===== src/rtl/heroe_pkg.sv =====
// Shared HEROE constants: game state codes, obstacle lane segment masks and LFSR seed/taps.
package heroe_pkg;

  typedef enum logic [2:0] {
    OFF  = 3'd0,
    WLCM = 3'd1,
    CH   = 3'd2,
    PA   = 3'd5,
    GAME = 3'd6
  } estado_juego_t;

  // Segment order within a digit is {a,b,c,d,e,f,g}.
  localparam logic [6:0] SEG_TOP = 7'b1000000;
  localparam logic [6:0] SEG_MID = 7'b0000001;
  localparam logic [6:0] SEG_BOT = 7'b0001000;

  // Taps x^8+x^6+x^5+x^4+1 map to register bits 7,5,4,3.
  localparam logic [7:0] LFSR_SEED = 8'hA5;
  localparam logic [7:0] LFSR_TAPS = 8'hB8;

endpackage


===== src/rtl/obstaculos_gen_if.sv =====
// Game-state inputs and obstacle-field outputs of the obstacle generator; master is the generator side.
interface obstaculos_gen_if;
  logic [2:0]  presente;
  logic [1:0]  W_or_L;
  logic [20:0] display_obs;
  logic        clk_obstaculos;
  logic        paso;
  logic [1:0]  nivel;
  logic [7:0]  esquivados;

  modport master (
    input  presente, W_or_L,
    output display_obs, clk_obstaculos, paso, nivel, esquivados
  );

  modport slave (
    output presente, W_or_L,
    input  display_obs, clk_obstaculos, paso, nivel, esquivados
  );
endinterface


===== src/rtl/lfsr8.sv =====
// Free-running 8-bit Fibonacci LFSR, one shift per clk, no enable and no stall; async reset to the seed.
module lfsr8
  import heroe_pkg::*;
(
  input  logic       clk,
  input  logic       rst_n,
  output logic [7:0] q
);

  always_ff @(posedge clk or negedge rst_n) begin
    if (!rst_n) q <= LFSR_SEED;
    else        q <= {q[6:0], ^(q & LFSR_TAPS)};
  end

endmodule


===== src/rtl/obstaculos_gen.sv =====
// Obstacle spawner/scroller: field shifts one digit every P=PASO_CICLOS>>nivel cycles; holds on pause or loss.
// Outputs registered, no backpressure. Define OBS_DOBLE_EN to spawn top+bottom obstacles at levels 2-3.
module obstaculos_gen
  import heroe_pkg::*;
#(
  parameter int PASO_CICLOS   = 25_000_000,
  parameter int ANCHO_PRESC   = 25,
  parameter int OBS_POR_NIVEL = 8,
  parameter int MIN_GAP       = 1
) (
  input logic              clk,
  input logic              rst_n,
  obstaculos_gen_if.master bus
);

  localparam int GAP_W = (MIN_GAP < 1) ? 1 : $clog2(MIN_GAP + 1);
  localparam int CNT_W = $clog2(OBS_POR_NIVEL + 1);
  localparam logic [31:0]      PASO_U     = 32'(PASO_CICLOS);
  localparam logic [GAP_W-1:0] GAP_RELOAD = GAP_W'(MIN_GAP);
  localparam logic [CNT_W-1:0] CNT_TOP    = CNT_W'(OBS_POR_NIVEL);

  typedef enum logic [1:0] {IDLE, RUN, PAUSA, FREEZE} fase_t;

  fase_t                  fase;
  logic [ANCHO_PRESC-1:0] presc, presc_inc;
  logic [1:0]             nivel, nivel_nx;
  logic [GAP_W-1:0]       gap, gap_nx;
  logic [CNT_W-1:0]       cnt_niv, cnt_niv_nx, cnt_inc;
  logic [7:0]             esq, esq_nx;
  logic [20:0]            campo;
  logic                   clk_obs, paso_q;
  logic [6:0]             spawn_mask;
  logic [31:0]            per_len, per_half;
  logic                   wrap, pres_game, pres_pa, perdio, esquiva;
  logic [1:0]             carril;
  logic [5:0]             lfsr_unused;

  lfsr8 u_lfsr (
    .clk   (clk),
    .rst_n (rst_n),
    .q     ({lfsr_unused, carril})
  );

  always_comb begin
    pres_game = (bus.presente == GAME);
    pres_pa   = (bus.presente == PA);
    perdio    = (bus.W_or_L == 2'b01);

    // nivel only moves at a wrap, so it already acts as the period latched at the last wrap.
    per_len   = PASO_U >> nivel;
    per_half  = per_len >> 1;
    presc_inc = presc + ANCHO_PRESC'(1);
    wrap      = (32'(presc) == per_len - 32'd1);

    spawn_mask = '0;
    if (gap == '0) begin
      case (carril)
        2'b00:   spawn_mask = SEG_TOP;
        2'b01:   spawn_mask = SEG_MID;
        2'b10:   spawn_mask = SEG_BOT;
        default: begin
`ifdef OBS_DOBLE_EN
          if (nivel >= 2'd2) spawn_mask = SEG_TOP | SEG_BOT;
`else
          spawn_mask = '0;
`endif
        end
      endcase
    end

    if (spawn_mask != '0) gap_nx = GAP_RELOAD;
    else if (gap != '0)   gap_nx = gap - GAP_W'(1);
    else                  gap_nx = gap;

    // An obstacle leaving the hero digit without a collision counts as dodged.
    esquiva    = (campo[6:0] != '0) && (bus.W_or_L == 2'b00);
    esq_nx     = (esquiva && esq != 8'hFF) ? esq + 8'd1 : esq;
    cnt_inc    = cnt_niv + CNT_W'(1);
    cnt_niv_nx = cnt_niv;
    nivel_nx   = nivel;
    if (esquiva) begin
      if (cnt_inc == CNT_TOP) begin
        cnt_niv_nx = '0;
        if (nivel != 2'd3) nivel_nx = nivel + 2'd1;
      end else begin
        cnt_niv_nx = cnt_inc;
      end
    end
  end

  always_ff @(posedge clk or negedge rst_n) begin
    if (!rst_n) begin
      fase    <= IDLE;
      presc   <= '0;
      nivel   <= '0;
      gap     <= '0;
      cnt_niv <= '0;
      esq     <= '0;
      campo   <= '0;
      clk_obs <= 1'b0;
      paso_q  <= 1'b0;
    end else begin
      paso_q <= 1'b0;
      if (!(pres_game || pres_pa) || fase == IDLE) begin
        presc   <= '0;
        nivel   <= '0;
        gap     <= '0;
        cnt_niv <= '0;
        esq     <= '0;
        campo   <= '0;
        clk_obs <= 1'b0;
        fase    <= (pres_game && !perdio) ? RUN : IDLE;
      end else begin
        case (fase)
          RUN: begin
            // A loss seen on a wrap cycle freezes the field before it can shift.
            if (perdio) begin
              fase <= FREEZE;
            end else if (pres_pa) begin
              fase <= PAUSA;
            end else if (wrap) begin
              presc   <= '0;
              paso_q  <= 1'b1;
              clk_obs <= 1'b1;
              campo   <= {spawn_mask, campo[20:7]};
              gap     <= gap_nx;
              esq     <= esq_nx;
              cnt_niv <= cnt_niv_nx;
              nivel   <= nivel_nx;
            end else begin
              presc <= presc_inc;
              if (32'(presc_inc) == per_half) clk_obs <= 1'b0;
            end
          end
          PAUSA: if (pres_game) fase <= RUN;
          default: ;
        endcase
      end
    end
  end

  assign bus.display_obs    = campo;
  assign bus.clk_obstaculos = clk_obs;
  assign bus.paso           = paso_q;
  assign bus.nivel          = nivel;
  assign bus.esquivados     = esq;

endmodule


===== src/flat_wrapper.sv =====
// flat-port wrapper written by rule: the top's interface ports become plain ports
module obstaculos_gen_flat import heroe_pkg::*;
#(
  parameter int PASO_CICLOS   = 25_000_000,
  parameter int ANCHO_PRESC   = 25,
  parameter int OBS_POR_NIVEL = 8,
  parameter int MIN_GAP       = 1
)
  (clk, rst_n, bus_presente, bus_W_or_L, bus_display_obs, bus_clk_obstaculos, bus_paso, bus_nivel, bus_esquivados);
  obstaculos_gen_if bus_i ();
  input logic clk;
  input logic rst_n;
  input wire logic [$bits(bus_i.presente)-1:0] bus_presente;
  input wire logic [$bits(bus_i.W_or_L)-1:0] bus_W_or_L;
  output wire logic [$bits(bus_i.display_obs)-1:0] bus_display_obs;
  output wire logic [$bits(bus_i.clk_obstaculos)-1:0] bus_clk_obstaculos;
  output wire logic [$bits(bus_i.paso)-1:0] bus_paso;
  output wire logic [$bits(bus_i.nivel)-1:0] bus_nivel;
  output wire logic [$bits(bus_i.esquivados)-1:0] bus_esquivados;
  assign bus_i.presente = bus_presente;
  assign bus_i.W_or_L = bus_W_or_L;
  assign bus_display_obs = bus_i.display_obs;
  assign bus_clk_obstaculos = bus_i.clk_obstaculos;
  assign bus_paso = bus_i.paso;
  assign bus_nivel = bus_i.nivel;
  assign bus_esquivados = bus_i.esquivados;
  obstaculos_gen #(.PASO_CICLOS(PASO_CICLOS), .ANCHO_PRESC(ANCHO_PRESC), .OBS_POR_NIVEL(OBS_POR_NIVEL), .MIN_GAP(MIN_GAP)) u_core (.clk(clk), .rst_n(rst_n), .bus(bus_i));
endmodule

===== config.mk =====
export PLATFORM = ihp-sg13g2
export DESIGN_NAME = obstaculos_gen_flat
export DESIGN_NICKNAME = d
export VERILOG_FILES = /design/src/rtl/heroe_pkg.sv /design/src/rtl/obstaculos_gen_if.sv /design/src/rtl/lfsr8.sv /design/src/rtl/obstaculos_gen.sv /design/src/flat_wrapper.sv
export SDC_FILE = /design/constraint.sdc
export NUM_CORES = 1
export LEC_CHECK = 0
export BUFFER_PORTS_ARGS = -buffer_cell sg13g2_buf_2
export CAP_MARGIN = 20
export CORE_MARGIN = 24
export CORE_UTILIZATION = 40
export DETAILED_ROUTE_END_ITERATION = 16
export GPL_ROUTABILITY_DRIVEN = 0
export GPL_TIMING_DRIVEN = 0
export SLEW_MARGIN = 20
export SYNTH_ARGS = -nofsm -noshare
export SYNTH_HDL_FRONTEND = slang
export SYNTH_SLANG_ARGS = --single-unit

===== constraint.sdc =====
create_clock -name clk -period 1.51 [get_ports clk]
set_input_delay 0.302 -clock clk [delete_from_list [all_inputs] [get_ports clk]]
set_output_delay 0.302 -clock clk [all_outputs]
set_load 0.05 [all_outputs]

; ---- Word-level counts from Yosys, hierarchy flattened
; Index checks and enable logic that the tools add are counted.
[word_totals]
regBits = 73
input_bits = 7
output_inout_bits = 33
wordCells = 118
[op_classes]
addsub = 6
eq_ne = 16
shifts = 1
n_mux = 57
n_reduce_logical = 28
[op_table]
columns = cell, n
row1 = $mux 25, 5
row2 = $mux 21, 5
row3 = $mux 8, 6
row4 = $eq 25x32->1, 1
row5 = $shr 25x2->32 const A, 1
row6 = $sub 32x1->32 const B, 1
row7 = $eq 25x31->1, 1
row8 = $mux 4, 7
row9 = $add 25x1->25 const B, 1
row10 = $mux 2, 12
row11 = $pmux 7 s3, 1
row12 = $mux 1, 19
row13 = $reduce_bool 7->1, 2
row14 = $reduce_bool 2->1, 6
row15 = $reduce_and 5->1, 2
row16 = $add 8x1->8 const B, 1
row17 = $ne 8x8->1 const B, 1
row18 = $reduce_and 4->1, 2
row19 = $reduce_xor 8->1, 1
row20 = $mux 7, 1
row21 = $reduce_and 7->1, 1
row22 = $eq 2x1->1 const B, 3
row23 = $eq 3x3->1 const B, 2
row24 = $logic_not 2->1, 3
row25 = 14 further kinds, 23

; ---- Depth between registers and ports, before layout
; Gate-level depths: netlist (run 1).
[depth]
word_depth = 10
mapped_depth = 11
depth_no_buf = 7

; ---- By module
; A second synthesis (run 1) with hierarchy kept.
[unflattened]
hier_cells = 504
area_unflattened_um2 = 7315.4
[by_module_without_submodules]
columns = mod, n_inst, cells_each, area_each_um2, seq_area_each_um2
row1 = obstaculos_gen, 1, 486, 6841.9, 2596.4
row2 = lfsr8, 1, 18, 473.6, 391.9

; ---- Least setup slack after synthesis (run 1)
; Ideal clock, no wire load.
[synth_path]
path_kind = register to register
from = register u_core.nivel[0], in the netlist u_core.bus.nivel[0]
to = register u_core.campo[14], in the netlist u_core.bus.display_obs[14]
setup_time_ns = 0.124
arrival_ns = 1.457
t_required_ns = 1.386
setup_slack_ns = -0.071
path_stages_with_launch = 10
n_path_buf = 3
period_less_slack_ns = 1.581
path_cell_list = dfrbpq_1 -> buf_8 -> nor2b_2 -> nand3_1 -> o21ai_1 -> and4_1 -> buf_2 -> a21o_1 -> buf_2 -> mux2_1
[synth_between]
elab_chain_len = 5
[synth_rtl]
columns = item, line_no
row1 = "start, declared", obstaculos_gen.sv:26  ; logic [1:0] nivel, nivel_nx;
row2 = "start signal, assigned", obstaculos_gen.sv:129  ; nivel <= nivel_nx;
row3 = $shr 25x2->32, obstaculos_gen.sv:50  ; per_len = PASO_U >> nivel;
row4 = $sub 32x1->32, obstaculos_gen.sv:53  ; wrap = (32'(presc) == per_len - 32'd1);
row5 = $eq 25x32->1, obstaculos_gen.sv:53
row6 = $reduce_bool 2->1 (no source line), n/a
row7 = $reduce_and 4->1 (no source line), n/a
row8 = "end signal, assigned", obstaculos_gen.sv:125  ; campo <= {spawn_mask, campo[20:7]};
row9 = "end, declared", obstaculos_gen.sv:30  ; logic [20:0] campo;
; No other way between the ends.
; A chain may end at the register's enable or synchronous reset.

; ---- Worst setup path in the final report (run 1)
[layout_path]
from = register u_core.presc[2]
to = register u_core.campo[17], in the netlist u_core.bus.display_obs[17]
[layout_between]
elab_chain_len = 3
[layout_rtl]
columns = item, line_no
row1 = "start, declared", obstaculos_gen.sv:25  ; logic [ANCHO_PRESC-1:0] presc, presc_inc;
row2 = "start signal, assigned", obstaculos_gen.sv:131  ; presc <= presc_inc;
row3 = $eq 25x32->1, obstaculos_gen.sv:53
row4 = $reduce_bool 2->1 (no source line), n/a
row5 = $reduce_and 4->1 (no source line), n/a
; No other way between the ends.

==> results.ini, run 1 <==
[outcome]
run_status=finished, violations left
violations=max-fanout violations, negative setup slack

[clock_network]
clock_latency_ns=0.33
clockBufferDepth=2
htreeDepth=4
clock-sinks=61
numCtsBuffers=17
cts-root-buf=buf_4
clk_pin_slew_ns=0.03
cts_hold_buffers=0
cts_tree=built

[detailed_routing]
metal4_length_mm=1.36
wirelength_mm=18.1
metal2_length_mm=8.97
route.vias.total=4240
drc=0
viasPerCell=6.40
wl_per_cell_um=27.3
firstDrtPassIters=5
wl_metal3_mm=7.73
ant_nets=0
drt_iter0_drc=259

[sta]
worst_pin_slew_ns=0.324
finClkSkew_ns=0.00822
layout_setup_ws_ns=-0.132
fin_crit_ns=1.64
finalSetupViolations=36
rsz0062_at_grt=yes
fin_crit_sh=1.09
hold_viol=0
setup_tns_ns=-2.09
drv_slew=0
max_freq_mhz=609
drv_fanout=1
slew_headroom=0.871

[power]
p_per_area_nw_per_um2=386
irDropWorstVdd_mv=4.98
p_leak_uw=0.601

[global_route]
grt_pass1_vias=3981
grt_pass1_wl_mm=27.1
grt_util_all_layers=0.0701
grt_start_max_net_pins=17
antenna_found_initial=0
overflow=0

[floorplan]
row_count=35
die_height_um=185
tapCellCount=0
top_level_ports=40
coreArea_um2=18100
dieArea_um2=34200
dieWidth_um=185
initial_core_util=0.414

[logic_synthesis]
synth_top_area_cell=dfrbpq_1
syn_area_per_cell_um2=15.2
synth_seq_cells=61
ys_types=38
synth.area.top_cells=dfrbpq_1 (40%), xnor2_1 (5.0%), nor2_1 (4.7%)
synth_seq_area_share=0.399
ys_warn_count=1
netlist.area_leader.share=0.399
syn_inst=494
synth_area_um2=7490

[finish]
final_core_util=0.526
synthToLayoutAreaGrowth_pct=27.0
diodes=0
nets=659
drive_above_1_share=0.217

[critical_path]
crit_required_ns=1.72
worstSetupPathType=flop to flop
critPathCaptureType=flop
cp_max_fo=8
arrival_ns=1.85
r2r_slack_ns=-0.13
cp-start-kind=flop

[place]
port_buffers=27
place_ws_ns=-0.716
dp_hpwl_mm=12.6

[job]
maxCapViolCount=0

[worst_hold_path]
hp-class=primary input to flop

-- where the power goes --
part / switching (uW) / internal, uW / total [uW]
clock network: 516 / 877 / 1390
logic: 81.7 / 34.3 / 116
registers: 0.987 / 2160 / 2170
total: 599 / 3080 / 3680
-- synthesized netlist by cell type --
cell type,count
and4_1,4
nand2b_1,6
nor4_1,10
buf_1,22
nor2b_1,6
tielo,1
nand3b_1,11
inv_1,34
xnor2_1,26
buf_4,14
nor2b_2,2
nand4_1,21
buf_16,1
nand3_1,36
a221oi_1,1
nor3_2,2
or2_1,6
a22oi_1,15
or3_1,4
and2_1,4
or2_2,1
nor3_1,20
or3_2,1
dfrbpq_1,61
mux2_2,1
and3_1,7
buf_2,5
nor4_2,6
a21oi_1,25
a21o_1,7
o21ai_1,29
nand2_1,29
inv_2,1
nor2_1,48
mux2_1,8
buf_8,13
xor2_1,4
or4_1,2
-- registers in the layout (all words and copies together) (netlist names) --
name                       cells
u_core.presc                  25
u_core.bus.display_obs         9
u_core.bus.esquivados          8
u_core.u_lfsr.q                8
u_core.cnt_niv                 4
u_core.bus.nivel               2
u_core.fase                    2
u_core.bus.clk_obstaculos      1
u_core.bus.paso                1
u_core.gap                     1
-- kinds of logic after synthesis --
family,count (synthesis),share of synthesized area
xor+xnor,30,0.0581
other cells,1,0.000969
buf+inv,90,0.127
mux,9,0.0220
flops,61,0.399
simple gates,226,0.292
compound gates,77,0.101
-- path summary, 6_finish.rpt --
| kind | startpoint | end | cells past startpoint |
|---|---|---|---|
| setup / recovery | u_core.presc[2]$_DFFE_PN0P_ | u_core.bus.display_obs[17]$_DFFE_PN0P_ | 11 |
| hold / removal | bus_presente[2] | u_core.fase[1]$_DFFE_PN0P_ | 2 |
| setup reg to reg | u_core.presc[2]$_DFFE_PN0P_ | u_core.bus.display_obs[17]$_DFFE_PN0P_ | 11 |
| hold reg to reg | u_core.u_lfsr.q[3]$_DFF_PN0_ | u_core.u_lfsr.q[4]$_DFF_PN0_ | 0 |
| max in group asynchronous | rst_n | u_core.cnt_niv[2]$_DFFE_PN0P_ | 3 |
| min in group asynchronous | rst_n | u_core.presc[24]$_DFFE_PN0P_ | 2 |
-- area by class of cell --
cell class              count  area [um2]
clock inverters             3        16.3
flip-flops and latches     61        3000
fillers                  1010        8580
multi-input cells         342        3710
clock buffers              27         464
plain buffers              47         700
tie cells                  12        87.1
inverters                  35         198
repair buffers            136        1340
-- layer usage --
metal	track usage	part of all wire
Metal2	0.175	0.50
Metal3	0.110	0.43
Metal4	0.00344	0.075
Metal5	0	0.0017
-- what timing repair did --
action,4_1_cts,5_1_grt
setup endpoints to repair,47,48
setup buffers,53,39
pin swaps,38,50
resized for setup,58,32
-- placed cells by master, fill, tap and decap left out, types with 3 or more instances in the layout --
cell type,Yosys,routed
inv_2,1,4
nand4_1,21,21
buf_4,14,12
nor2_2,0,3
dfrbpq_2,0,8
nand2b_1,6,6
nand3_1,36,36
nand2_2,0,3
nor2_1,48,45
xor2_1,4,4
and4_1,4,4
dfrbpq_1,61,53
or2_1,6,5
nand2_1,29,26
a22oi_1,15,15
buf_8,13,39
nor2b_2,2,4
a21o_1,7,5
nor4_1,10,3
and2_1,4,4
tielo,1,12
xnor2_1,26,26
nor4_2,6,13
or3_1,4,4
a21oi_2,0,3
buf_2,5,37
a21oi_1,25,22
buf_16,1,5
inv_1,34,34
nor2b_1,6,4
buf_1,22,117
and3_1,7,7
nor3_1,20,15
o21ai_1,29,29
nand3b_1,11,11
nor3_2,2,7
mux2_1,8,8
-- stage by stage --
stage / cell area, um2 / hold WS (ns) / cells / total power [uW]
CTS: 9170 / 0.135 / 636 / 3690
finish: 9510 / 0.151 / 663 / 3680
detailed placement: 8040 / 0.209 / 559 / 2290
floorplan: 7600 / 0.201 / 505 / 2240
global route: 9510 / 0.116 / 663 / 3780
global placement: 7840 / 0.205 / 532 / 2280
-- worst max-delay path, cell delays in order (launching register included) --
cell      delay [ns]
dfrbpq_1        0.19
buf_8           0.08
nand3_1         0.11
a21oi_1         0.11
and4_1          0.20
and4_1          0.20
buf_8           0.09
buf_2           0.09
a21o_2          0.13
buf_8           0.08
buf_8           0.08
mux2_1          0.15
(Power assumes the default switching activity.)
==> run 2: changes to the inputs <==
clock period = 1.9 ns   (was 1.51 ns; I/O delays follow)
==> run 2 against run 1 <==
Effect of this change: the run ends with max-fanout violations unresolved; clock skew decreased by 0.00095 ns; cell area shrank 9.1%; final cell count decreased by 10%; worst hold slack better by 0.067 ns; sequential share of layout area increased by 3.0 points; power down 23%; critical endpoint is now u_core.presc[17]$_DFFE_PN0P_; highest routed layer is now Metal4.
==> results.ini, run 2 (synthesis gave the netlist of run 1 again) <==
[detailed_routing]
drc=0  ; unchanged
ant_nets=0  ; unchanged
wirelength_mm=16.1  ; -11%
top_layer=Metal4
metal4_length_um=829  ; -39%
viasPerCell=6.51  ; +1.8%
route.vias.total=3880  ; -8.5%
firstDrtPassIters=4  ; -1
wl_per_cell_um=27.0  ; -1.1%
wl_metal3_mm=7.32  ; -5.3%
metal2_length_mm=7.93  ; -12%
drt_iter0_drc=187  ; -28%

[critical_path]
cp-start-kind=flop
worstSetupPathType=flop to flop
cp_max_fo=8  ; unchanged
crit_required_ns=2.11  ; +0.39 ns
critPathCaptureType=flop
arrival_ns=2.01  ; +0.16 ns

[floorplan]
die_height_um=185  ; unchanged
row_count=35  ; unchanged
dieWidth_um=185  ; unchanged
initial_core_util=0.414  ; unchanged
coreArea_um2=18100  ; unchanged
top_level_ports=40  ; unchanged
dieArea_um2=34200  ; unchanged
tapCellCount=0  ; unchanged

[finish]
largest_register_ff_count=25  ; unchanged
diodes=0  ; unchanged
synthToLayoutAreaGrowth_pct=15.4
num-fill-cells=1084  ; +7.3%
drive_above_1_share=0.186  ; -0.0310
mostFrequentLayoutCells=dfrbpq_1 (59), buf_1 (55), nor2_1 (46)
final_common_cell=dfrbpq_1
nets=602  ; -8.6%
regMostFlops=u_core.presc
final_core_util=0.478  ; -0.0480
instances_no_fill=596  ; -10%

[sta]
slew_headroom=0.864  ; -0.00659
fin_crit_sh=0.947  ; -0.141
finalSetupViolations=0  ; -100%
drv_slew=0  ; unchanged
drv_fanout=1  ; unchanged
hold_viol=0  ; unchanged
finClkSkew_ns=0.00727  ; -0.000946 ns
max_freq_mhz=556  ; -8.7%
fin_crit_ns=1.80  ; +0.157 ns
worst_pin_slew_ns=0.341  ; +0.0165 ns

[global_route]
grt_pass1_wl_mm=25.4  ; -6.4%
grt_start_max_net_pins=17  ; unchanged
antenna_found_initial=0  ; unchanged
overflow=0  ; unchanged
grt_pass1_vias=3927  ; -1.4%
grt_util_all_layers=0.0655  ; -0.00464

[outcome]
run_status=finished, violations left
violations=max-fanout violations

[clock_network]
clock-sinks=61  ; unchanged
numCtsBuffers=17  ; unchanged
clockBufferDepth=2  ; unchanged
cts-root-buf=buf_4
htreeDepth=4  ; unchanged
clock_latency_ns=0.33  ; about the same
cts_hold_buffers=0  ; unchanged
clk_pin_slew_ns=0.03  ; about the same
cts_tree=built

[power]
irDropWorstVdd_mv=7.51  ; +51%
p_per_area_nw_per_um2=328  ; -15%
p_leak_uw=0.638  ; +6.1%

[place]
port_buffers=27  ; unchanged
dp.cells=560  ; +0.18%
dp_hpwl_mm=12.3  ; -2.5%

[worst_hold_path]
hp-class=flop to flop

[job]
maxCapViolCount=0  ; unchanged

## run 2: changes by cell type in the layout (fill, tap and decap cells not counted), moves of 5 or more
cell / previous run / this run
buf_4: 12 / 19
nor4_2: 13 / 8
dfrbpq_2: 8 / 2
buf_8: 39 / 30
nor4_1: 3 / 8
buf_1: 117 / 55
dfrbpq_1: 53 / 59
## run 2: layout make-up
type / instances / area, um2 / share of cell area
Clock inverter: 3 / 16.3 / 0.00189
Timing Repair Buffer: 71 / 606 / 0.0701
Inverter: 35 / 194 / 0.0225
Sequential cell: 61 / 2990 / 0.346
Clock buffer: 17 / 392 / 0.0453
Buffer: 55 / 775 / 0.0896
Multi-Input combinational cell: 342 / 3580 / 0.414
Tie cell: 12 / 87.1 / 0.0101
## run 2: power by group
| part | total (uW) | switching (uW) | internal [uW] |
|---|---|---|---|
| clock network | 1030 | 391 | 638 |
| registers | 1720 | 0.727 | 1720 |
| logic | 83.1 | 63.3 | 19.7 |
## run 2: timing repair
action	4_1_cts	5_1_grt
resized for setup	13	10
endpoints found under the setup margin	21	21
setup buffers	6	10
pin swaps	6	16
## run 2: critical path: stages, from the launching register on
cell and delay (ns):
dfrbpq_1 0.19, buf_8 0.08, buf_2 0.12, nand3_1 0.13, a21oi_1 0.09, and4_1 0.18
and4_1 0.18, buf_4 0.12, a21oi_2 0.08, buf_8 0.09, buf_4 0.10, buf_4 0.09
buf_4 0.10, nand3_1 0.06, nand3_1 0.08
## run 2: final timing paths
check	startpoint	to	slack (ns)	depth (start not counted)
setup / recovery	u_core.presc[0]$_DFFE_PN0P_	u_core.presc[17]$_DFFE_PN0P_	0.10	14
hold / removal	u_core.u_lfsr.q[3]$_DFF_PN0_	u_core.u_lfsr.q[4]$_DFF_PN0_	0.22	0
setup reg to reg	u_core.presc[0]$_DFFE_PN0P_	u_core.presc[17]$_DFFE_PN0P_	0.10	14
hold reg to reg	u_core.u_lfsr.q[3]$_DFF_PN0_	u_core.u_lfsr.q[4]$_DFF_PN0_	0.22	0
max in group asynchronous	rst_n	u_core.cnt_niv[0]$_DFFE_PN0P_	0.73	5
min in group asynchronous	rst_n	u_core.presc[24]$_DFFE_PN0P_	0.37	2
## run 2: per-stage QoR
stage | hold slack (ns) | area, um2 | TNS, ns | setup WS [ns] | total power [uW]
6_report | 0.218 | 8650 | 0 | 0.101 | 2830
5_1_grt | 0.194 | 8650 | -0.0213 | -0.0174 | 2910
4_1_cts | 0.207 | 8510 | 0 | 0.00211 | 2840
3_5_place_dp | 0.209 | 8020 | -3.85 | -0.383 | 1820
3_3_place_gp | 0.206 | 7810 | 0 | 0.00651 | 1810
2_1_floorplan | 0.201 | 7570 | 0 | 0.319 | 1780
## run 2: per-layer routing
layer,vias to the layer above,track usage
Metal5,-,0
Metal4,0,0.00358
Metal3,139,0.108
Metal2,1808,0.156
Metal1,1933,-
